`config.mk`:
```
export PLATFORM = asap7
export DESIGN_NAME = ex_wb_elastic
export DESIGN_NICKNAME = d
export VERILOG_FILES = /design/src/rtl/ex_wb_elastic.sv
export SDC_FILE = /design/constraint.sdc
export NUM_CORES = 1
export LEC_CHECK = 0
export BUFFER_PORTS_ARGS = -buffer_cell BUFx4_ASAP7_75t_R
export CELL_PAD_IN_SITES_DETAIL_PLACEMENT = 1
export CELL_PAD_IN_SITES_GLOBAL_PLACEMENT = 1
export CORE_MARGIN = 3
export CORE_UTILIZATION = 40
export CORNER = BC
export DETAILED_ROUTE_END_ITERATION = 12
export GPL_TIMING_DRIVEN = 0
export PLACE_DENSITY = 0.79
export SLEW_MARGIN = 10
export SYNTH_ARGS = -nofsm -noshare
export SYNTH_HDL_FRONTEND = slang
export SYNTH_SLANG_ARGS = --single-unit
```
`constraint.sdc`:
```
# times in ps, capacitances in fF
create_clock -name clk -period 220 [get_ports clk]
set_input_delay 11 -clock clk [delete_from_list [all_inputs] [get_ports clk]]
set_output_delay 11 -clock clk [all_outputs]
set_load 5 [all_outputs]
```
`src/rtl/ex_wb_elastic.sv`:
```
// Elastic EX->WB pipeline register: main + skid entry, registered in_ready, sync flush.
// Define EX_WB_FWD_EN to add combinational forwarding ports fed from the main entry.
module ex_wb_elastic #(
   parameter int DATA_W   = 8,
   parameter int RADDR_W  = 3,
   parameter int ZERO_REG = 1
) (
   input  logic               clk,
   input  logic               rst,
   input  logic               flush,
   input  logic               in_valid,
   output logic               in_ready,
   input  logic               in_regwrite,
   input  logic [RADDR_W-1:0] in_reg,
   input  logic [DATA_W-1:0]  in_result,
   output logic               out_valid,
   input  logic               out_ready,
   output logic               out_regwrite,
   output logic [RADDR_W-1:0] out_reg,
   output logic [DATA_W-1:0]  out_result
`ifdef EX_WB_FWD_EN
   ,
   input  logic [RADDR_W-1:0] src_a,
   input  logic [RADDR_W-1:0] src_b,
   output logic               fwd_a_hit,
   output logic               fwd_b_hit,
   output logic [DATA_W-1:0]  fwd_a_data,
   output logic [DATA_W-1:0]  fwd_b_data
`endif
);

   typedef enum logic [1:0] {EMPTY, ONE, TWO} state_t;

   state_t               state;
   logic                 main_we, skid_we;
   logic [RADDR_W-1:0]   main_reg, skid_reg;
   logic [DATA_W-1:0]    main_result, skid_result;
   logic                 accept, in_we;

   // in_ready is already 0 in TWO, so accept never fires there
   assign accept = in_valid & in_ready;
   assign in_we  = in_regwrite & ~((ZERO_REG != 0) && (in_reg == '0));

   always_ff @(posedge clk or negedge rst) begin
      if (!rst) begin
         state       <= EMPTY;
         in_ready    <= 1'b1;
         main_we     <= 1'b0;
         main_reg    <= '0;
         main_result <= '0;
         skid_we     <= 1'b0;
         skid_reg    <= '0;
         skid_result <= '0;
      end else if (flush) begin
         state    <= EMPTY;
         in_ready <= 1'b1;
      end else begin
         case (state)
            EMPTY: begin
               if (accept) begin
                  main_we     <= in_we;
                  main_reg    <= in_reg;
                  main_result <= in_result;
                  state       <= ONE;
               end
            end
            ONE: begin
               if (accept && out_ready) begin
                  main_we     <= in_we;
                  main_reg    <= in_reg;
                  main_result <= in_result;
               end else if (accept) begin
                  skid_we     <= in_we;
                  skid_reg    <= in_reg;
                  skid_result <= in_result;
                  state       <= TWO;
                  in_ready    <= 1'b0;
               end else if (out_ready) begin
                  state <= EMPTY;
               end
            end
            TWO: begin
               if (out_ready) begin
                  main_we     <= skid_we;
                  main_reg    <= skid_reg;
                  main_result <= skid_result;
                  state       <= ONE;
                  in_ready    <= 1'b1;
               end
            end
            default: begin
               state    <= EMPTY;
               in_ready <= 1'b1;
            end
         endcase
      end
   end

   assign out_valid    = (state != EMPTY);
   assign out_regwrite = out_valid & main_we;
   assign out_reg      = main_reg;
   assign out_result   = main_result;

`ifdef EX_WB_FWD_EN
   logic zero_a, zero_b;

   // Skid entry is never forwarded; hazard logic stalls EX while in_ready=0
   assign zero_a     = (ZERO_REG != 0) && (src_a == '0);
   assign zero_b     = (ZERO_REG != 0) && (src_b == '0);
   assign fwd_a_hit  = out_regwrite & (out_reg == src_a) & ~zero_a;
   assign fwd_b_hit  = out_regwrite & (out_reg == src_b) & ~zero_b;
   assign fwd_a_data = fwd_a_hit ? out_result : '0;
   assign fwd_b_data = fwd_b_hit ? out_result : '0;
`endif

endmodule

```
`asap7_excerpts/config.mk`:
```
# From asap7/config.mk (excerpt)
# A value set with ?= is a default, which the design's own settings replace.
export DONT_USE_CELLS          = *x1p*_ASAP7* *xp*_ASAP7*
export DONT_USE_CELLS          += SDF* ICG*
export IO_PLACER_H             ?= M4
export IO_PLACER_V             ?= M5
export MIN_ROUTING_LAYER       ?= M2
export MIN_CLK_ROUTING_LAYER   ?= M4
export MAX_ROUTING_LAYER       ?= M7
```
`asap7_excerpts/tech.lef`:
```
# From asap7/lef/asap7_tech_1x_201209.lef (excerpt)
LAYER M2
  TYPE ROUTING ;
  DIRECTION HORIZONTAL ;
  WIDTH 0.018 ;
  PITCH 0.045 0.036 ;
END M2
LAYER M3
  TYPE ROUTING ;
  DIRECTION VERTICAL ;
  PITCH 0.036 ;
  WIDTH 0.018 ;
END M3
LAYER M4
  TYPE ROUTING ;
  DIRECTION HORIZONTAL ;
  PITCH 0.048 ;
  WIDTH 0.024 ;
END M4
LAYER M5
  TYPE ROUTING ;
  DIRECTION VERTICAL ;
  PITCH 0.048 ;
  WIDTH 0.024 ;
END M5
LAYER M6
  TYPE ROUTING ;
  DIRECTION HORIZONTAL ;
  PITCH 0.064 ;
  WIDTH 0.032 ;
END M6
LAYER M7
  TYPE ROUTING ;
  DIRECTION VERTICAL ;
  PITCH 0.064 ;
  WIDTH 0.032 ;
  TYPE ROUTING ;
  DIRECTION VERTICAL ;
END M7
# From asap7/lef/asap7sc7p5t_28_R_1x_220121a.lef (excerpt)
SITE asap7sc7p5t
  CLASS CORE ;
  SIZE 0.054 BY 0.270 ;
END asap7sc7p5t
```
`asap7_excerpts/setRC.tcl`:
```
# From asap7/setRC.tcl (excerpt)
# Resistance in kohm and capacitance in fF, per um of wire. Final timing uses extracted values instead.
set_layer_rc -layer M2 -resistance 4.62311E-02 -capacitance 1.84542E-01
set_layer_rc -layer M3 -resistance 3.63251E-02 -capacitance 1.53955E-01
set_layer_rc -layer M4 -resistance 2.03083E-02 -capacitance 1.89434E-01
set_layer_rc -layer M5 -resistance 1.93005E-02 -capacitance 1.71593E-01
set_layer_rc -layer M6 -resistance 1.18619E-02 -capacitance 1.76146E-01
set_layer_rc -layer M7 -resistance 1.25311E-02 -capacitance 1.47030E-01
set_wire_rc -signal -resistance 3.23151E-02 -capacitance 1.73323E-01
set_wire_rc -clock -resistance 5.13971E-02 -capacitance 1.44549E-01
```
`asap7_excerpts/cells.lib`:
```
/* Excerpt of the cell library that the flow read, with its values unchanged. It holds, for a
   selection of cell families, the type with the most instances after synthesis (run 1). It also
   covers part of the worst setup path after synthesis (run 1). Some of that path's arcs have their
   delay table, with only the index points near the path's slews and loads. Of an arc's conditions,
   only those that set its delay on the path are kept. All files have the units and conditions of
   the first. Everything else is left out. */
/* asap7/lib/NLDM/asap7sc7p5t_AO_RVT_FF_nldm_211120.lib.gz */
library (asap7sc7p5t_AO_RVT_FF_nldm_211120) {
  delay_model : table_lookup;
  capacitive_load_unit (1,ff);
  leakage_power_unit : "1pW";
  time_unit : "1ps";
  voltage_unit : "1V";
  nom_temperature : 0;
  nom_voltage : 0.77;
  operating_conditions (PVT_0P77V_0C) {
    process : 1;
    temperature : 0;
    voltage : 0.77;
  }
  lu_table_template (delay_template_7x7_x1) {
    variable_1 : input_net_transition;
    variable_2 : total_output_net_capacitance;
  }
  cell (AO21x1_ASAP7_75t_R) {
    area : 0.08748;
    leakage_power () {
      value : 82.0151;
    }
    pin (Y) {
      direction : output;
      function : "(A1 * A2) + (B)";
    }
    pin (A1) {
      direction : input;
      capacitance : 0.620008;
    }
    pin (A2) {
      direction : input;
      capacitance : 0.634173;
    }
    pin (B) {
      direction : input;
      capacitance : 0.634463;
    }
  }
  cell (AO32x2_ASAP7_75t_R) {
    area : 0.13122;
    pin (Y) {
      direction : output;
      function : "(A1 * A2 * A3) + (B1 * B2)";
      timing () {
        related_pin : "B1";
        timing_sense : positive_unate;
        timing_type : combinational;
        when : "(A1 * A2 * !A3 * B2)";
        cell_fall (delay_template_7x7_x1) {
          index_1 ("5, 10, 20");
          index_2 ("1.44, 2.88, 5.76");
          values ( \
            "25.5169, 28.3927, 33.0007", \
            "26.8453, 29.7192, 34.3312", \
            "29.7561, 32.6203, 37.2653" \
          );
        }
      }
    }
    pin (A1) {
      direction : input;
      capacitance : 0.561922;
    }
    pin (A2) {
      direction : input;
      capacitance : 0.469544;
    }
    pin (A3) {
      direction : input;
      capacitance : 0.517215;
    }
    pin (B1) {
      direction : input;
      capacitance : 0.487359;
    }
    pin (B2) {
      direction : input;
      capacitance : 0.443631;
    }
  }
}
/* asap7/lib/NLDM/asap7sc7p5t_INVBUF_RVT_FF_nldm_220122.lib.gz */
library (asap7sc7p5t_INVBUF_RVT_FF_nldm_211120) {
  lu_table_template (delay_template_7x7_x1) {
    variable_1 : input_net_transition;
    variable_2 : total_output_net_capacitance;
  }
  cell (BUFx6f_ASAP7_75t_R) {
    area : 0.1458;
    pin (Y) {
      direction : output;
      function : "A";
      timing () {
        related_pin : "A";
        timing_sense : positive_unate;
        timing_type : combinational;
        cell_fall (delay_template_7x7_x1) {
          index_1 ("10, 20");
          index_2 ("5.76, 11.52, 23.04");
          values ( \
            "14.9841, 17.745, 22.5971", \
            "18.0847, 20.795, 25.6444" \
          );
        }
      }
    }
    pin (A) {
      direction : input;
      capacitance : 1.33316;
    }
  }
  cell (INVx1_ASAP7_75t_R) {
    area : 0.04374;
    leakage_power () {
      value : 32.6162;
    }
    pin (Y) {
      direction : output;
      function : "!A";
    }
    pin (A) {
      direction : input;
      capacitance : 0.683716;
    }
  }
}
/* asap7/lib/NLDM/asap7sc7p5t_SIMPLE_RVT_FF_nldm_211120.lib.gz */
library (asap7sc7p5t_SIMPLE_RVT_FF_nldm_250407) {
  lu_table_template (delay_template_7x7) {
    variable_1 : input_net_transition;
    variable_2 : total_output_net_capacitance;
  }
  cell (AND4x1_ASAP7_75t_R) {
    area : 0.10206;
    pin (Y) {
      direction : output;
      function : "(A * B * C * D)";
      timing () {
        related_pin : "B";
        timing_sense : positive_unate;
        timing_type : combinational;
        cell_fall (delay_template_7x7) {
          index_1 ("5, 10");
          index_2 ("0.72, 1.44, 2.88");
          values ( \
            "10.9878, 12.9142, 16.4161", \
            "12.6618, 14.5908, 18.1059" \
          );
        }
      }
    }
    pin (A) {
      direction : input;
      capacitance : 0.65759;
    }
    pin (B) {
      direction : input;
      capacitance : 0.613859;
    }
    pin (C) {
      direction : input;
      capacitance : 0.612111;
    }
    pin (D) {
      direction : input;
      capacitance : 0.630056;
    }
  }
  cell (NOR2x1_ASAP7_75t_R) {
    area : 0.08748;
    cell_leakage_power : 45.8729;
    leakage_power () {
      value : 45.8729;
    }
    pin (Y) {
      direction : output;
      function : "(!A * !B)";
    }
    pin (A) {
      direction : input;
      capacitance : 1.08944;
    }
    pin (B) {
      direction : input;
      capacitance : 1.10419;
    }
  }
}
/* asap7/lib/NLDM/asap7sc7p5t_SEQ_RVT_FF_nldm_220123.lib */
library (asap7sc7p5t_SEQ_RVT_FF_nldm_220123) {
  lu_table_template (delay_template_7x7) {
    variable_1 : input_net_transition;
    variable_2 : total_output_net_capacitance;
  }
  cell (DFFASRHQNx1_ASAP7_75t_R) {
    area : 0.37908;
    leakage_power () {
      value : 190.671;
    }
    pin (QN) {
      direction : output;
      function : "IQN";
      timing () {
        related_pin : "CLK";
        timing_sense : non_unate;
        timing_type : rising_edge;
        cell_fall (delay_template_7x7) {
          index_1 ("5, 10");
          index_2 ("0.72, 1.44");
          values ( \
            "36.5224, 40.4407", \
            "38.0546, 41.9779" \
          );
        }
      }
    }
    pin (CLK) {
      direction : input;
      capacitance : 0.503152;
    }
    pin (D) {
      direction : input;
      capacitance : 0.623429;
    }
    pin (RESETN) {
      direction : input;
      capacitance : 0.802909;
    }
    pin (SETN) {
      direction : input;
      capacitance : 1.16446;
    }
    ff (IQN,IQNN) {
      clear : "!SETN";
      clocked_on : "CLK";
      next_state : "!D";
      preset : "!RESETN";
    }
  }
}
```
# After elaboration in Yosys (flattened, before gate mapping)

Index checks and enable logic that the tools add are counted.

Equality and inequality tests: 11
Mux-type cells: 24
Bitwise logic cells: 6
Reduce and logical (&&, ||, !) cells: 9

Operator list:

| operator                                                               | count |
|---|---|
| 8-bit two-way mux                                                      | 3 |
| 8-bit case mux with 3 select lines                                     | 1 |
| 2-bit two-way mux                                                      | 6 |
| 3-bit inequality test (second input constant)                          | 4 |
| 4-bit AND reduction                                                    | 3 |
| 3-bit two-way mux                                                      | 3 |
| 3-bit case mux with 3 select lines                                     | 1 |
| 2-bit inequality test (second input constant)                          | 4 |
| 1-bit two-way mux                                                      | 7 |
| 1-bit case mux with 3 select lines                                     | 2 |
| 2-bit case mux with 3 select lines                                     | 1 |
| 5-bit AND reduction                                                    | 1 |
| 4-bit inequality test (second input constant)                          | 1 |
| 1-bit AND                                                              | 3 |
| 3-bit logical NOT                                                      | 1 |
| 1-bit NOT                                                              | 3 |
| 3-bit nonzero test                                                     | 1 |
| 2-bit by 1-bit equality test with 1-bit output (second input constant) | 1 |
| 2-bit equality test (second input constant)                            | 1 |
| 2-bit logical NOT                                                      | 1 |
| 2-bit nonzero test                                                     | 1 |
| 1-bit logical AND                                                      | 1 |

Flip-flop bits (word level): 27
Bits of input ports: 17
Output and inout port bits: 14

# Longest topological paths before layout

Gate-level depths: netlist (run 1).

Depth after elaboration: 5
Gate-level depth with buffers: 6
Depth with buffers taken out: 4

# Worst setup path after synthesis (run 1)

OpenSTA, ideal clock, no wires.

Kind: register -> register
Start: reg state[0]
End: reg main_result[2], in the netlist out_result[2]
Library setup time: 15.0 ps
Arrival: 150.2 ps
Data required time: 205.0 ps
Setup slack: 54.8 ps
Cell stages (with the launch flop): 7
Path buffers: 2
Clock period less this slack: 165.2 ps
Path through: DFFASRHQNx1 > BUFx6f > OA211x2 > AO32x2 > BUFx6f > AND4x1 > AOI21x1

Word-level cells in the longest chain between the ends: 3
Elaborated cells between the ends (all ways): 9
Classes of those cells: 5 x eq/ne; 1 x mux; 3 x reduce/logical

Ends and longest elaborated chain:

| what                                                                   | line | text |
|---|---|---|
| start, declared                                                        | 34   | `state_t state;` |
| start signal, assigned                                                 | 46   | `state <= EMPTY;` |
| start signal, assigned                                                 | 55   | `state <= EMPTY;` |
| start signal, assigned                                                 | 64   | `state <= ONE;` |
| 2-bit by 1-bit equality test with 1-bit output (tied with other cells) | 58   | `case (state)` |
| 2-bit inequality test (no line) or 3-bit nonzero test (tied branches)  | -    |  |
| 5-bit AND reduction (no line)                                          | -    |  |
| end signal, assigned                                                   | 63   | `main_result <= in_result;` |
| end signal, assigned                                                   | 71   | `main_result <= in_result;` |
| end signal, assigned                                                   | 86   | `main_result <= skid_result;` |
| end, declared                                                          | 37   | `logic [DATA_W-1:0] main_result, skid_result;` |

Parallel ways exist; a longest one is shown, timed or not.
A chain may end at the register's enable or synchronous reset.

# Worst setup path after layout (run 1)

Start: reg state[1]
End: out out_regwrite

Word-level cells in the longest chain between the ends: 2

Ends and longest elaborated chain:

| what               | line | text |
|---|---|---|
| 2-bit nonzero test | 99   | `assign out_valid = (state != EMPTY);` |
| 1-bit AND          | 100  | `assign out_regwrite = out_valid & main_we;` |
| end, declared      | 18   | `output logic out_regwrite,` |

Every way passes these cells.

# The excerpt's cells in the synthesized netlist (run 1)

Instances and area:

| library cell     | count | area (um^2) |
|---|---|---|
| DFFASRHQNx1      | 27    | 10.235 |
| INVx1            | 18    | 0.787 |
| AO21x1           | 14    | 1.225 |
| NOR2x1           | 13    | 1.137 |
| AND4x1           | 11    | 1.123 |
| BUFx6f           | 5     | 0.729 |
| AO32x2           | 1     | 0.131 |
| other types (15) | 61    | 6.371 |
| total            | 150   | 21.739 |

# Slew, load and delay along the worst setup path after synthesis (run 1)

OpenSTA, ideal clock, no wires.

Kind: register -> register
Clock arrival at the launching flip-flop: 0.0 ps

Arcs:

| library cell | timing arc | edge in and out | slew at the input (ps) | fanout | load (fF) | arc delay (ps) |
|---|---|---|---|---|---|---|
| DFFASRHQNx1  | CLK->QN    | rise->fall      | 0.0                    | 1      | 1.33      | 38.3 |
| BUFx6f       | A->Y       | fall->fall      | 18.3                   | 8      | 6.69      | 18.0 |
| OA211x2      | A1->Y      | fall->fall      | 9.4                    | 1      | 0.49      | 21.4 |
| AO32x2       | B1->Y      | fall->fall      | 8.8                    | 4      | 4.76      | 32.4 |
| BUFx6f       | A->Y       | fall->fall      | 18.8                   | 10     | 6.06      | 17.9 |
| AND4x1       | B->Y       | fall->fall      | 8.9                    | 1      | 1.24      | 13.7 |
| AOI21x1      | B->Y       | fall->rise      | 9.1                    | 1      | 0.62      | 8.5 |

Arrival: 150.2 ps
Data required time: 205.0 ps
Setup slack: 54.8 ps

==> impl_results.md, run 1 <==
- Status: completed
- Initial DRC count: 62
- Placed inst area: 27.4 sq um
- Port Buffers: 29
- Clk slew on worst S/H paths: 37 ps
- Total track usage: 3.93%
- CP Data Arrival Time: 196 ps
- Syn Std Cell Area: 21.7 sq um
- Clk Latency, worst-skew pair: 39 ps
- Final worst-path setup slack: 13.0 ps
- Post-DP HPWL: 419 um
- Wl on M2: 190 um
- Clk sinks: 27
- Top Metal Used: M5
- WL per Instance: 1.98 um
- Slew Limit Fails: 0
- Routed vias: 1742
- Largest net degree at the start of global routing: 28
- Relative slew slack: 70.5%
- Seq/Total Area, Yosys: 47.1%
- Worst setup SP type: flip-flop
- Post-route ant nets: 0
- Post-CTS setup buffers: 0
- Leading cell types in the layout, fill and taps excluded: BUFx2, BUFx4, DFFASRHQNx1, TIEHIx1, INVx1
- Yosys cell types: 22
- Setup Skew: 3.54 ps
- Die area: 179 sq um
- WL M4: 56 um
- Detail Route M3 WL: 296 um
- Commonest non-fill, non-tap cell in the layout: BUFx2
- Crit Path Class: flip-flop to output port
- Hold Vio Cnt, Final: 0
- Period minus WS final: 207 ps
- Maximum vdd ir drop: 4.02 mV
- Max-cap viol count: 0
- Endpoints failing setup: 0
- Post-layout nets: 256
- Mean Syn Cell Area: 0.145 sq um
- Die width: 13.4 um
- Final instance area: 29.8 sq um
- Ant diodes: 0
- Crit end category: output port
- Post-CTS Resized: 0
- Total CTS buffers: 3
- Worst slack at placement: 47.0 ps
- Synth Register Bits: 27
- Leakage Power: 14.8 nW
- Reg area: 10.2 sq um
- Routability cong.: 0.493
- Drt drc: 0
- Syn. warnings: 1
- Required time worst endpoint: 209 ps
- Crit-path max FO: 10
- Core ar.: 51.6 sq um
- Die Height: 13.4 um
- Site Rows: 26
- Worst-case clock buffer depth: 2
- Fmax: 4830 MHz
- FILL cells: 393
- Area growth, synth to finish: 37.0%
- Multi-input logic area: 9.40 sq um
- DR vias/cell: 6.01
- Hold crit path type: input pin to async pin
- Vias in the first global route: 1764
- Total wire length: 575 um
- Share of cells above drive strength 1: 37.0%
- Final cycle utilization of the critical path: 94.1%
- Initial Util: 42.2%
- Unrepaired setup endpoints after global routing: no
- Htree depth: 1
- Power per cell area: 18400 mW/mm^2
- # IOs: 31
- Gr ovfl total: 0
- DRT Pass-1 Iters: 2
- Worst-Margin Slew: 94.4 ps
- Cell count after synthesis: 150
- First-pass GRT wire length: 902 um
- Setup TNS: 0 ps
- Root buf cell: BUFx2
- CTS tree: built
## critical path: stages (launching register included)
cell         delay [ps]
DFFASRHQNx1          47
BUFx3                22
BUFx2                30
NAND2x1              16
AND2x2               17
BUFx4                20
## path summary, 6_finish.rpt
check                              start       endpoint  slack, ps  cells after the start
max                             state[1]   out_regwrite         13                      5
min                                  rst  out_result[4]          5                      3
max reg2reg                     state[0]  out_result[2]         37                      6
min reg2reg                out_result[5]  out_result[5]         40                      1
max in group asynchronous            rst       in_ready        171                      3
min in group clk                   flush       state[1]          5                      4
## where the power goes
group          switching [W]  internal [W]  leakage (nW)
sequential         0.0000334      0.000226          3.24
clock              0.0000621     0.0000222         0.196
combinational       0.000102      0.000102          11.4
total               0.000198      0.000350          14.8
## cells by family (layout without fill, tap and decap cells)
family | count (synthesis) | after routing | share of synthesized area [%]
AND/OR/NAND/NOR | 46 | 46 | 20.7
AO/OA/AOI/OAI | 46 | 46 | 22.5
buffers and inverters | 30 | 92 | 9.46
flip-flops | 27 | 27 | 47.1
other | 1 | 27 | 0.201
## per-layer routing
layer | GRT usage [%] | up-vias
M1 | - | 658
M2 | 7.49 | 963
M3 | 8.50 | 95
M4 | 1.50 | 26
M5 | 1.50 | 0
M6 | 0 | 0
M7 | 0 | -
## synth_stat cells
cell,instances,area (sq um)
AO32x2,1,0.131
NOR2x1,13,1.14
AND4x1,11,1.12
OA211x2,2,0.233
OR3x1,13,1.14
OA21x2,5,0.510
BUFx2,5,0.365
TIEHIx1,1,0.0437
AO32x1,1,0.117
INVx1,18,0.787
AO21x1,14,1.22
AOI21x1,11,1.28
BUFx6f,5,0.729
AND3x1,1,0.0875
NOR2x2,1,0.146
AND5x2,1,0.292
NAND2x2,1,0.146
OAI21x1,12,1.40
NAND2x1,2,0.175
BUFx3,2,0.175
AND2x2,3,0.262
DFFASRHQNx1,27,10.2
## layout make-up
class | count | area share, %
sequential | 27 | 34.4
timing repair buffer | 58 | 17.0
clock inverter | 1 | 0.294
inverter | 18 | 2.64
tie | 27 | 3.97
tap | 52 | 5.09
clock buffer | 3 | 0.735
buffer | 12 | 4.26
multi-input combinational | 92 | 31.6
## what timing repair did
| action | in CTS | in global routing |
|---|---|---|
| hold buffers | 29 | 0 |
| endpoints found under the setup margin | 0 | 0 |
| hold endpoints to repair | 42 | 0 |
## through the flow
| step | total power, W | hold slack, ps | utilization (%) | instances |
|---|---|---|---|---|
| 2_1_floorplan | 0.000396 | -14.8 | - | 176 |
| 5_1_grt | 0.000566 | 4.71 | 57.7 | 290 |
| 3_5_place_dp | 0.000459 | 21.3 | 53.1 | 257 |
| 4_1_cts | 0.000551 | 3.02 | 57.7 | 290 |
| 6_report | 0.000548 | 4.71 | 57.7 | 290 |
| 3_3_place_gp | 0.000454 | 21.7 | 53.1 | 257 |
(Power assumes the default switching activity.)
==> run 2, diff against run 1 <==
--- a/config.mk
+++ b/config.mk
@@ -5,15 +5,17 @@
 export SDC_FILE = /design/constraint.sdc
 export NUM_CORES = 1
 export LEC_CHECK = 0
+export ABC_AREA = 1
 export BUFFER_PORTS_ARGS = -buffer_cell BUFx4_ASAP7_75t_R
 export CELL_PAD_IN_SITES_DETAIL_PLACEMENT = 1
 export CELL_PAD_IN_SITES_GLOBAL_PLACEMENT = 1
+export CORE_ASPECT_RATIO = 1.25
 export CORE_MARGIN = 3
 export CORE_UTILIZATION = 40
 export CORNER = BC
 export DETAILED_ROUTE_END_ITERATION = 12
 export GPL_TIMING_DRIVEN = 0
-export PLACE_DENSITY = 0.79
+export PLACE_DENSITY = 0.78
 export SLEW_MARGIN = 10
 export SYNTH_ARGS = -nofsm -noshare
 export SYNTH_HDL_FRONTEND = slang
==> run 2 against run 1 <==
  * Design area up 7.4%
  * Via count decreased by 11%
  * Sequential share of layout area shrank 2.4 points
  * Fmax is 5.1% higher
  * Combinational power grew 66%
==> impl_results.md, run 2 <==
- Post-CTS setup buffers: 0 (unchanged)
- Htree depth: 1 (unchanged)
- Ys async rst share: 100% (unchanged)
- Endpoints failing setup: 0 (unchanged)
- Maximum vdd ir drop: 3.76 mV (was 4.02 mV)
- Total track usage: 3.22% (was 3.93%)
- Clock power share: 13.5% (was 15.4%)
- NetSw: 0.000298 W (was 0.000198 W)
- Synth Register Bits: 27 (unchanged)
- Share of cells above drive strength 1: 38.3% (was 37.0%)
- Synth top area cells: DFFASRHQNx1, NAND2x1, OAI21x1, NAND2x2, OA21x2 (was DFFASRHQNx1, OAI21x1, AOI21x1, AO21x1, NOR2x1)
- Clk Latency, worst-skew pair: 39 ps (about the same)
- WL per Instance: 1.58 um (was 1.98 um)
- First-pass GRT wire length: 786 um (was 902 um)
- Total CTS buffers: 3 (unchanged)
- Leading cell types in the layout, fill and taps excluded: NAND2x1, BUFx4, DFFASRHQNx1, TIEHIx1, OAI21x1 (was BUFx2, BUFx4, DFFASRHQNx1, TIEHIx1, INVx1)
- Initial Util: 42.0% (was 42.2%)
- Routed vias: 1550 (was 1742)
- Final cycle utilization of the critical path: 89.5% (was 94.1%)
- CTS Hold Bufs: 15 (was 29)
- Vias in the first global route: 1572 (was 1764)
- Clk sinks: 27 (unchanged)
- Ant diodes: 0 (unchanged)
- Hold crit path type: input pin to flip-flop (was input pin to async pin)
- DRT Pass-1 Iters: 2 (unchanged)
- Status: completed (unchanged)
- Slowest library cell on the worst path: DFFASRHQNx1 (unchanged)
- Crit end category: flip-flop (was output port)
- Setup TNS: 0 ps (unchanged)
- Count leader, synth: NAND2x1 (was DFFASRHQNx1)
- Worst setup SP type: flip-flop (unchanged)
- Area growth, synth to finish: 31.6% (was 37.0%)
- Slew Limit Fails: 0 (unchanged)
- Switch share: 37.7% (was 36.1%)
- Syn. warnings: 1 (unchanged)
- Cell count after synthesis: 166 (was 150)
- Tot Pwr: 0.000791 W (was 0.000548 W)
- Total wire length: 481 um (was 575 um)
- DR vias/cell: 5.08 (was 6.01)
- Core ar.: 57.9 sq um (was 51.6 sq um)
- Syn Std Cell Area: 24.3 sq um (was 21.7 sq um)
- Period minus WS final: 197 ps (was 207 ps)
- Post-DP HPWL: 394 um (was 419 um)
- Post-CTS Resized: 0 (unchanged)
- Synth cell count leaders: NAND2x1, DFFASRHQNx1, OAI21x1, INVx1, NAND2x2 (was DFFASRHQNx1, INVx1, AO21x1, NOR2x1, OR3x1)
- Die width: 13.0 um (was 13.4 um)
- Die area: 191 sq um (was 179 sq um)
- Power per cell area: 24700 mW/mm^2 (was 18400 mW/mm^2)
- # IOs: 31 (unchanged)
- Relative slew slack: 70.6% (was 70.5%)
- Worst-case clock buffer depth: 2 (unchanged)
- Hold Vio Cnt, Final: 0 (unchanged)
- Largest net degree at the start of global routing: 28 (unchanged)
- Post-layout nets: 261 (was 256)
- Seq pwr share: 43.6% (was 47.3%)
- Initial DRC count: 30 (was 62)
- CP Data Arrival Time: 223 ps (was 196 ps)
- Gr ovfl total: 0 (unchanged)
- Top Metal Used: M5 (unchanged)
- Gate power share: 42.9% (was 37.3%)
- Crit-path max FO: 10 (unchanged)
- Drt drc: 0 (unchanged)
- Unrepaired setup endpoints after global routing: no (unchanged)
- Fmax: 5080 MHz (was 4830 MHz)
- Crit-path leading delay family: flip-flops (was buffers and inverters)
- Die Height: 14.7 um (was 13.4 um)
- Detail Route M3 WL: 224 um (was 296 um)
- Wl on M2: 179 um (was 190 um)
- Setup Skew: 4.30 ps (was 3.54 ps)
- Seq/Total Area, Yosys: 42.1% (was 47.1%)
- WP buf/inv: 2 (was 3)
- Port Buffers: 29 (unchanged)
- Crit-path cells: INVx6, AO21x1, AOI21x1, BUFx12f, NAND2x2, OAI21x1 (was BUFx3, BUFx2, NAND2x1, AND2x2, BUFx4)
- CTS tree: built (unchanged)
- Yosys cell types: 21 (was 22)
- WL M4: 45 um (was 56 um)
- Site Rows: 31 (was 26)
- Worst-Margin Slew: 94.1 ps (was 94.4 ps)
- Mean Syn Cell Area: 0.146 sq um (was 0.145 sq um)
- Largest area contributor in the netlist: DFFASRHQNx1 (unchanged)
- Required time worst endpoint: 246 ps (was 209 ps)
- Crit Path Class: flip-flop to flip-flop (was flip-flop to output port)
- Routability cong.: 0.504 (was 0.493)
- Leakage Power: 17.0 nW (was 14.8 nW)
- Clk slew on worst S/H paths: 35 ps (was 37 ps)
- Post-route ant nets: 0 (unchanged)
- Root buf cell: BUFx2 (unchanged)
- Yosys top cell area share: 42.1% (was 47.1%)
- Ys flop type: DFFASRHQNx1 (unchanged)
- Worst path max stage delay: 76 ps (was 47 ps)
- Max-cap viol count: 0 (unchanged)
- Final core area utilization: 55.3% (was 57.7%)
- Commonest non-fill, non-tap cell in the layout: NAND2x1 (was BUFx2)
- Internal Power: 0.000493 W (was 0.000350 W)
[run 2: path summary, 6_finish.rpt]
kind                               start            end  slack, ps  cells after the start
setup / recovery                state[0]  out_result[3]         23                      6
hold / removal               in_regwrite        skid_we          1                      4
setup reg to reg                state[0]  out_result[3]         23                      6
hold reg to reg            out_result[1]  out_result[1]         38                      1
max in group asynchronous            rst       in_ready        169                      3
min in group asynchronous            rst  out_result[5]          6                      3
[run 2: layout make-up]
type / instances / area, sq um
multi-input cells: 107 / 11.5
inverters: 23 / 1.17
tie cells: 27 / 1.18
well taps: 62 / 1.81
repair buffers: 47 / 4.27
clock buffers: 4 / 0.452
plain buffers: 8 / 1.34
flip-flops and latches: 27 / 10.2
fillers: 434 / 25.9
[run 2: power by group through the flow]
stage	combinational [W]	clock, W	sequential [W]
5_1_grt	0.000357	0.000114	0.000350
4_1_cts	0.000344	0.000109	0.000346
2_1_floorplan	0.000249	0	0.000345
6_report	0.000339	0.000107	0.000345
3_5_place_dp	0.000336	0	0.000352
3_3_place_gp	0.000332	0	0.000351
[run 2: routing by layer]
metal,GRT usage (%),up-vias
M7,0,-
M6,0,0
M5,1.61,0
M4,1.37,15
M3,6.22,50
M2,6.56,846
M1,-,639
[run 2: logic make-up (layout without fill, tap and decap cells)]
logic type      after synthesis  in the layout  share of synthesized area [%]
compound gates               43             43                           19.6
simple gates                 64             64                           27.8
flops                        27             27                           42.1
other cells                   1             27                          0.180
buf+inv                      31             82                           10.3
[run 2: worst register-to-register path, stage by stage, from the launching register on]
cell	delay [ps]
DFFASRHQNx1	76
INVx6	16
AO21x1	21
AOI21x1	30
BUFx12f	28
NAND2x2	9
OAI21x1	6
[run 2: metrics by stage]
step                      hold slack, ps  std cells  instance area (sq um)  setup WS, ps
after floorplan                    -14.8        192                   25.4          43.0
after global placement              21.0        283                   30.2          28.8
after detailed placement            20.8        283                   30.2          27.4
after CTS                          0.902        302                   31.8          22.8
after global routing               0.152        305                   32.0          14.9
final                              0.981        305                   32.0          23.0
==> run 3, diff against run 2 <==
==> constraint.sdc (replaced) <==
# times in ps, capacitances in fF
create_clock -name clk -period 223 [get_ports clk]
set_input_delay 11.15 -clock clk [delete_from_list [all_inputs] [get_ports clk]]
set_output_delay 11.15 -clock clk [all_outputs]
set_load 5 [all_outputs]
==> run 3 against run 2 <==
  * Critical path depth unchanged
  * Routed wire length stayed put
  * Setup slack better by 3.2 ps
  * Via count is 0.26% higher
  * Power is 1.4% lower
  * Sequential share of layout area is the same
  * Cell count stayed put
==> impl_results.md, run 3 (synthesis results as in run 2) <==
- Slowest library cell on the worst path: DFFASRHQNx1 (unchanged)
- Crit Path Class: flip-flop to flip-flop (unchanged)
- Fmax: 5080 MHz (about the same)
- Clk Latency, worst-skew pair: 39 ps (about the same)
- Relative slew slack: 70.6% (unchanged)
- Post-layout nets: 261 (unchanged)
- CTS tree: built (unchanged)
- Total wire length: 481 um (unchanged)
- Setup Skew: 4.35 ps (was 4.30 ps)
- Drt drc: 0 (unchanged)
- Worst path max stage delay: 76 ps (about the same)
- Worst Hold Depth: 4 (unchanged)
- Status: completed (unchanged)
- Final core area utilization: 55.3% (unchanged)
- Layer with the highest usage: M2 (unchanged)
- Die Height: 14.7 um (unchanged)
- Crit-path leading delay family: flip-flops (unchanged)
- Worst setup SP type: flip-flop (unchanged)
- M3 GRT Util: 6.19% (was 6.22%)
- Ant diodes: 0 (unchanged)
- Endpoints failing setup: 0 (unchanged)
- Period minus WS final: 197 ps (about the same)
- Post-DP HPWL: 394 um (unchanged)
- Total CTS buffers: 3 (unchanged)
- Max-cap viol count: 0 (unchanged)
- Share of cells above drive strength 1: 38.3% (unchanged)
- Final cycle utilization of the critical path: 88.2% (was 89.5%)
- DR vias/cell: 5.10 (was 5.08)
- Worst-case clock buffer depth: 2 (unchanged)
- Crit-path max FO: 10 (unchanged)
- Routability cong.: 0.504 (unchanged)
- Worst reg2reg startpoint: state[0] (unchanged)
- CP Data Arrival Time: 222 ps (was 223 ps)
- Gr ovfl total: 0 (unchanged)
- Initial DRC count: 29 (was 30)
- Clk sinks: 27 (unchanged)
- WP buf/inv: 2 (unchanged)
- Required time worst endpoint: 249 ps (was 246 ps)
- Maximum vdd ir drop: 3.70 mV (was 3.76 mV)
- Die width: 13.0 um (unchanged)
- Hold path start: in_regwrite (unchanged)
- Clk slew on worst S/H paths: 35 ps (about the same)
- Vias in the first global route: 1567 (was 1572)
- Post-Layout Cell Count: 305 (unchanged)
- Routed vias: 1554 (was 1550)
- Critical Path Stages: 6 (unchanged)
- Leakage Power: 17.0 nW (unchanged)
- DP Cell Count: 283 (unchanged)
- Die area: 191 sq um (unchanged)
- Placed inst area: 30.2 sq um (unchanged)
- M4 usage: 1.37% (unchanged)
- Hold crit path type: input pin to flip-flop (unchanged)
- Post-CTS setup buffers: 0 (unchanged)
- Largest net degree at the start of global routing: 28 (unchanged)
- Post-route ant nets: 0 (unchanged)
- Reg2Reg Depth: 6 (unchanged)
- Power per cell area: 24400 mW/mm^2 (was 24700 mW/mm^2)
- Worst-Margin Slew: 94.1 ps (unchanged)
- Setup TNS: 0 ps (unchanged)
- Total track usage: 3.21% (was 3.22%)
- DRT Pass-1 Iters: 2 (unchanged)
- WL per Instance: 1.58 um (unchanged)
- Area growth, synth to finish: 31.6% (unchanged)
- Root buf cell: BUFx2 (unchanged)
- CTS Hold Bufs: 14 (was 15)
- Leading cell types in the layout, fill and taps excluded: NAND2x1, BUFx4, DFFASRHQNx1, TIEHIx1, OAI21x1 (unchanged)
- M2 Usage GRT: 6.56% (unchanged)
- Core ar.: 57.9 sq um (unchanged)
- Crit end category: flip-flop (unchanged)
- # IOs: 31 (unchanged)
- Unrepaired setup endpoints after global routing: no (unchanged)
- Site Rows: 31 (unchanged)
- Commonest non-fill, non-tap cell in the layout: NAND2x1 (unchanged)
- Post-CTS Resized: 0 (unchanged)
- Port Buffers: 29 (unchanged)
- Initial Util: 42.0% (unchanged)
- Htree depth: 1 (unchanged)
- Hold Vio Cnt, Final: 0 (unchanged)
- First-pass GRT wire length: 783 um (was 786 um)
- Final instance area: 32.0 sq um (unchanged)
- Crit-path cells: INVx6, AO21x1, AOI21x1, BUFx12f, NAND2x2, OAI21x1 (unchanged)
- Slew Limit Fails: 0 (unchanged)
- Beginning of the critical path: state[0] (unchanged)
==> run 3: final cells by class <==
type | instances | area, sq um
plain buffers | 8 | 1.34
clock buffers | 4 | 0.452
fillers | 434 | 25.9
inverters | 23 | 1.17
multi-input cells | 107 | 11.5
flip-flops and latches | 27 | 10.2
well taps | 62 | 1.81
tie cells | 27 | 1.18
repair buffers | 47 | 4.27
==> run 3: per-layer routing <==
metal	vias up	wire (um)
M4	15	46
M5	0	31
M1	639	-
M7	-	0
M2	848	179
M6	0	0
M3	52	224
==> run 3: worst paths after layout <==
path	end	slack (ps)
worst max-delay path	out_result[3]	26
worst min-delay path	skid_we	1
worst max register to register	out_result[3]	26
worst min register to register	out_result[1]	38
max in group asynchronous	in_ready	172
min in group asynchronous	out_result[5]	7
==> run 3: metrics by stage <==
step	hold slack, ps	worst slack (ps)	power, W
CTS	0.0505	25.8	0.000788
global placement	21.1	31.8	0.000674
detailed placement	21.0	30.4	0.000679
global route	0.302	17.9	0.000810
finish	1.13	26.2	0.000780
floorplan	-14.6	46.0	0.000586
==> run 3: worst reg2reg max path: cells and delay by family, from the launching register on <==
| kind | cells | stage delay [ps] |
|---|---|---|
| AOI/OAI and AO/OA | 3 | 56 |
| and+or+nand+nor | 1 | 9 |
| buffers and inverters | 2 | 44 |
| DFF | 1 | 75 |
==> run 3: report_power, final <==
group	total [W]	switching (W)	internal, W
logic	0.000334	0.000171	0.000163
registers	0.000340	0.0000666	0.000274
clock network	0.000105	0.0000561	0.0000491
total	0.000780	0.000294	0.000486
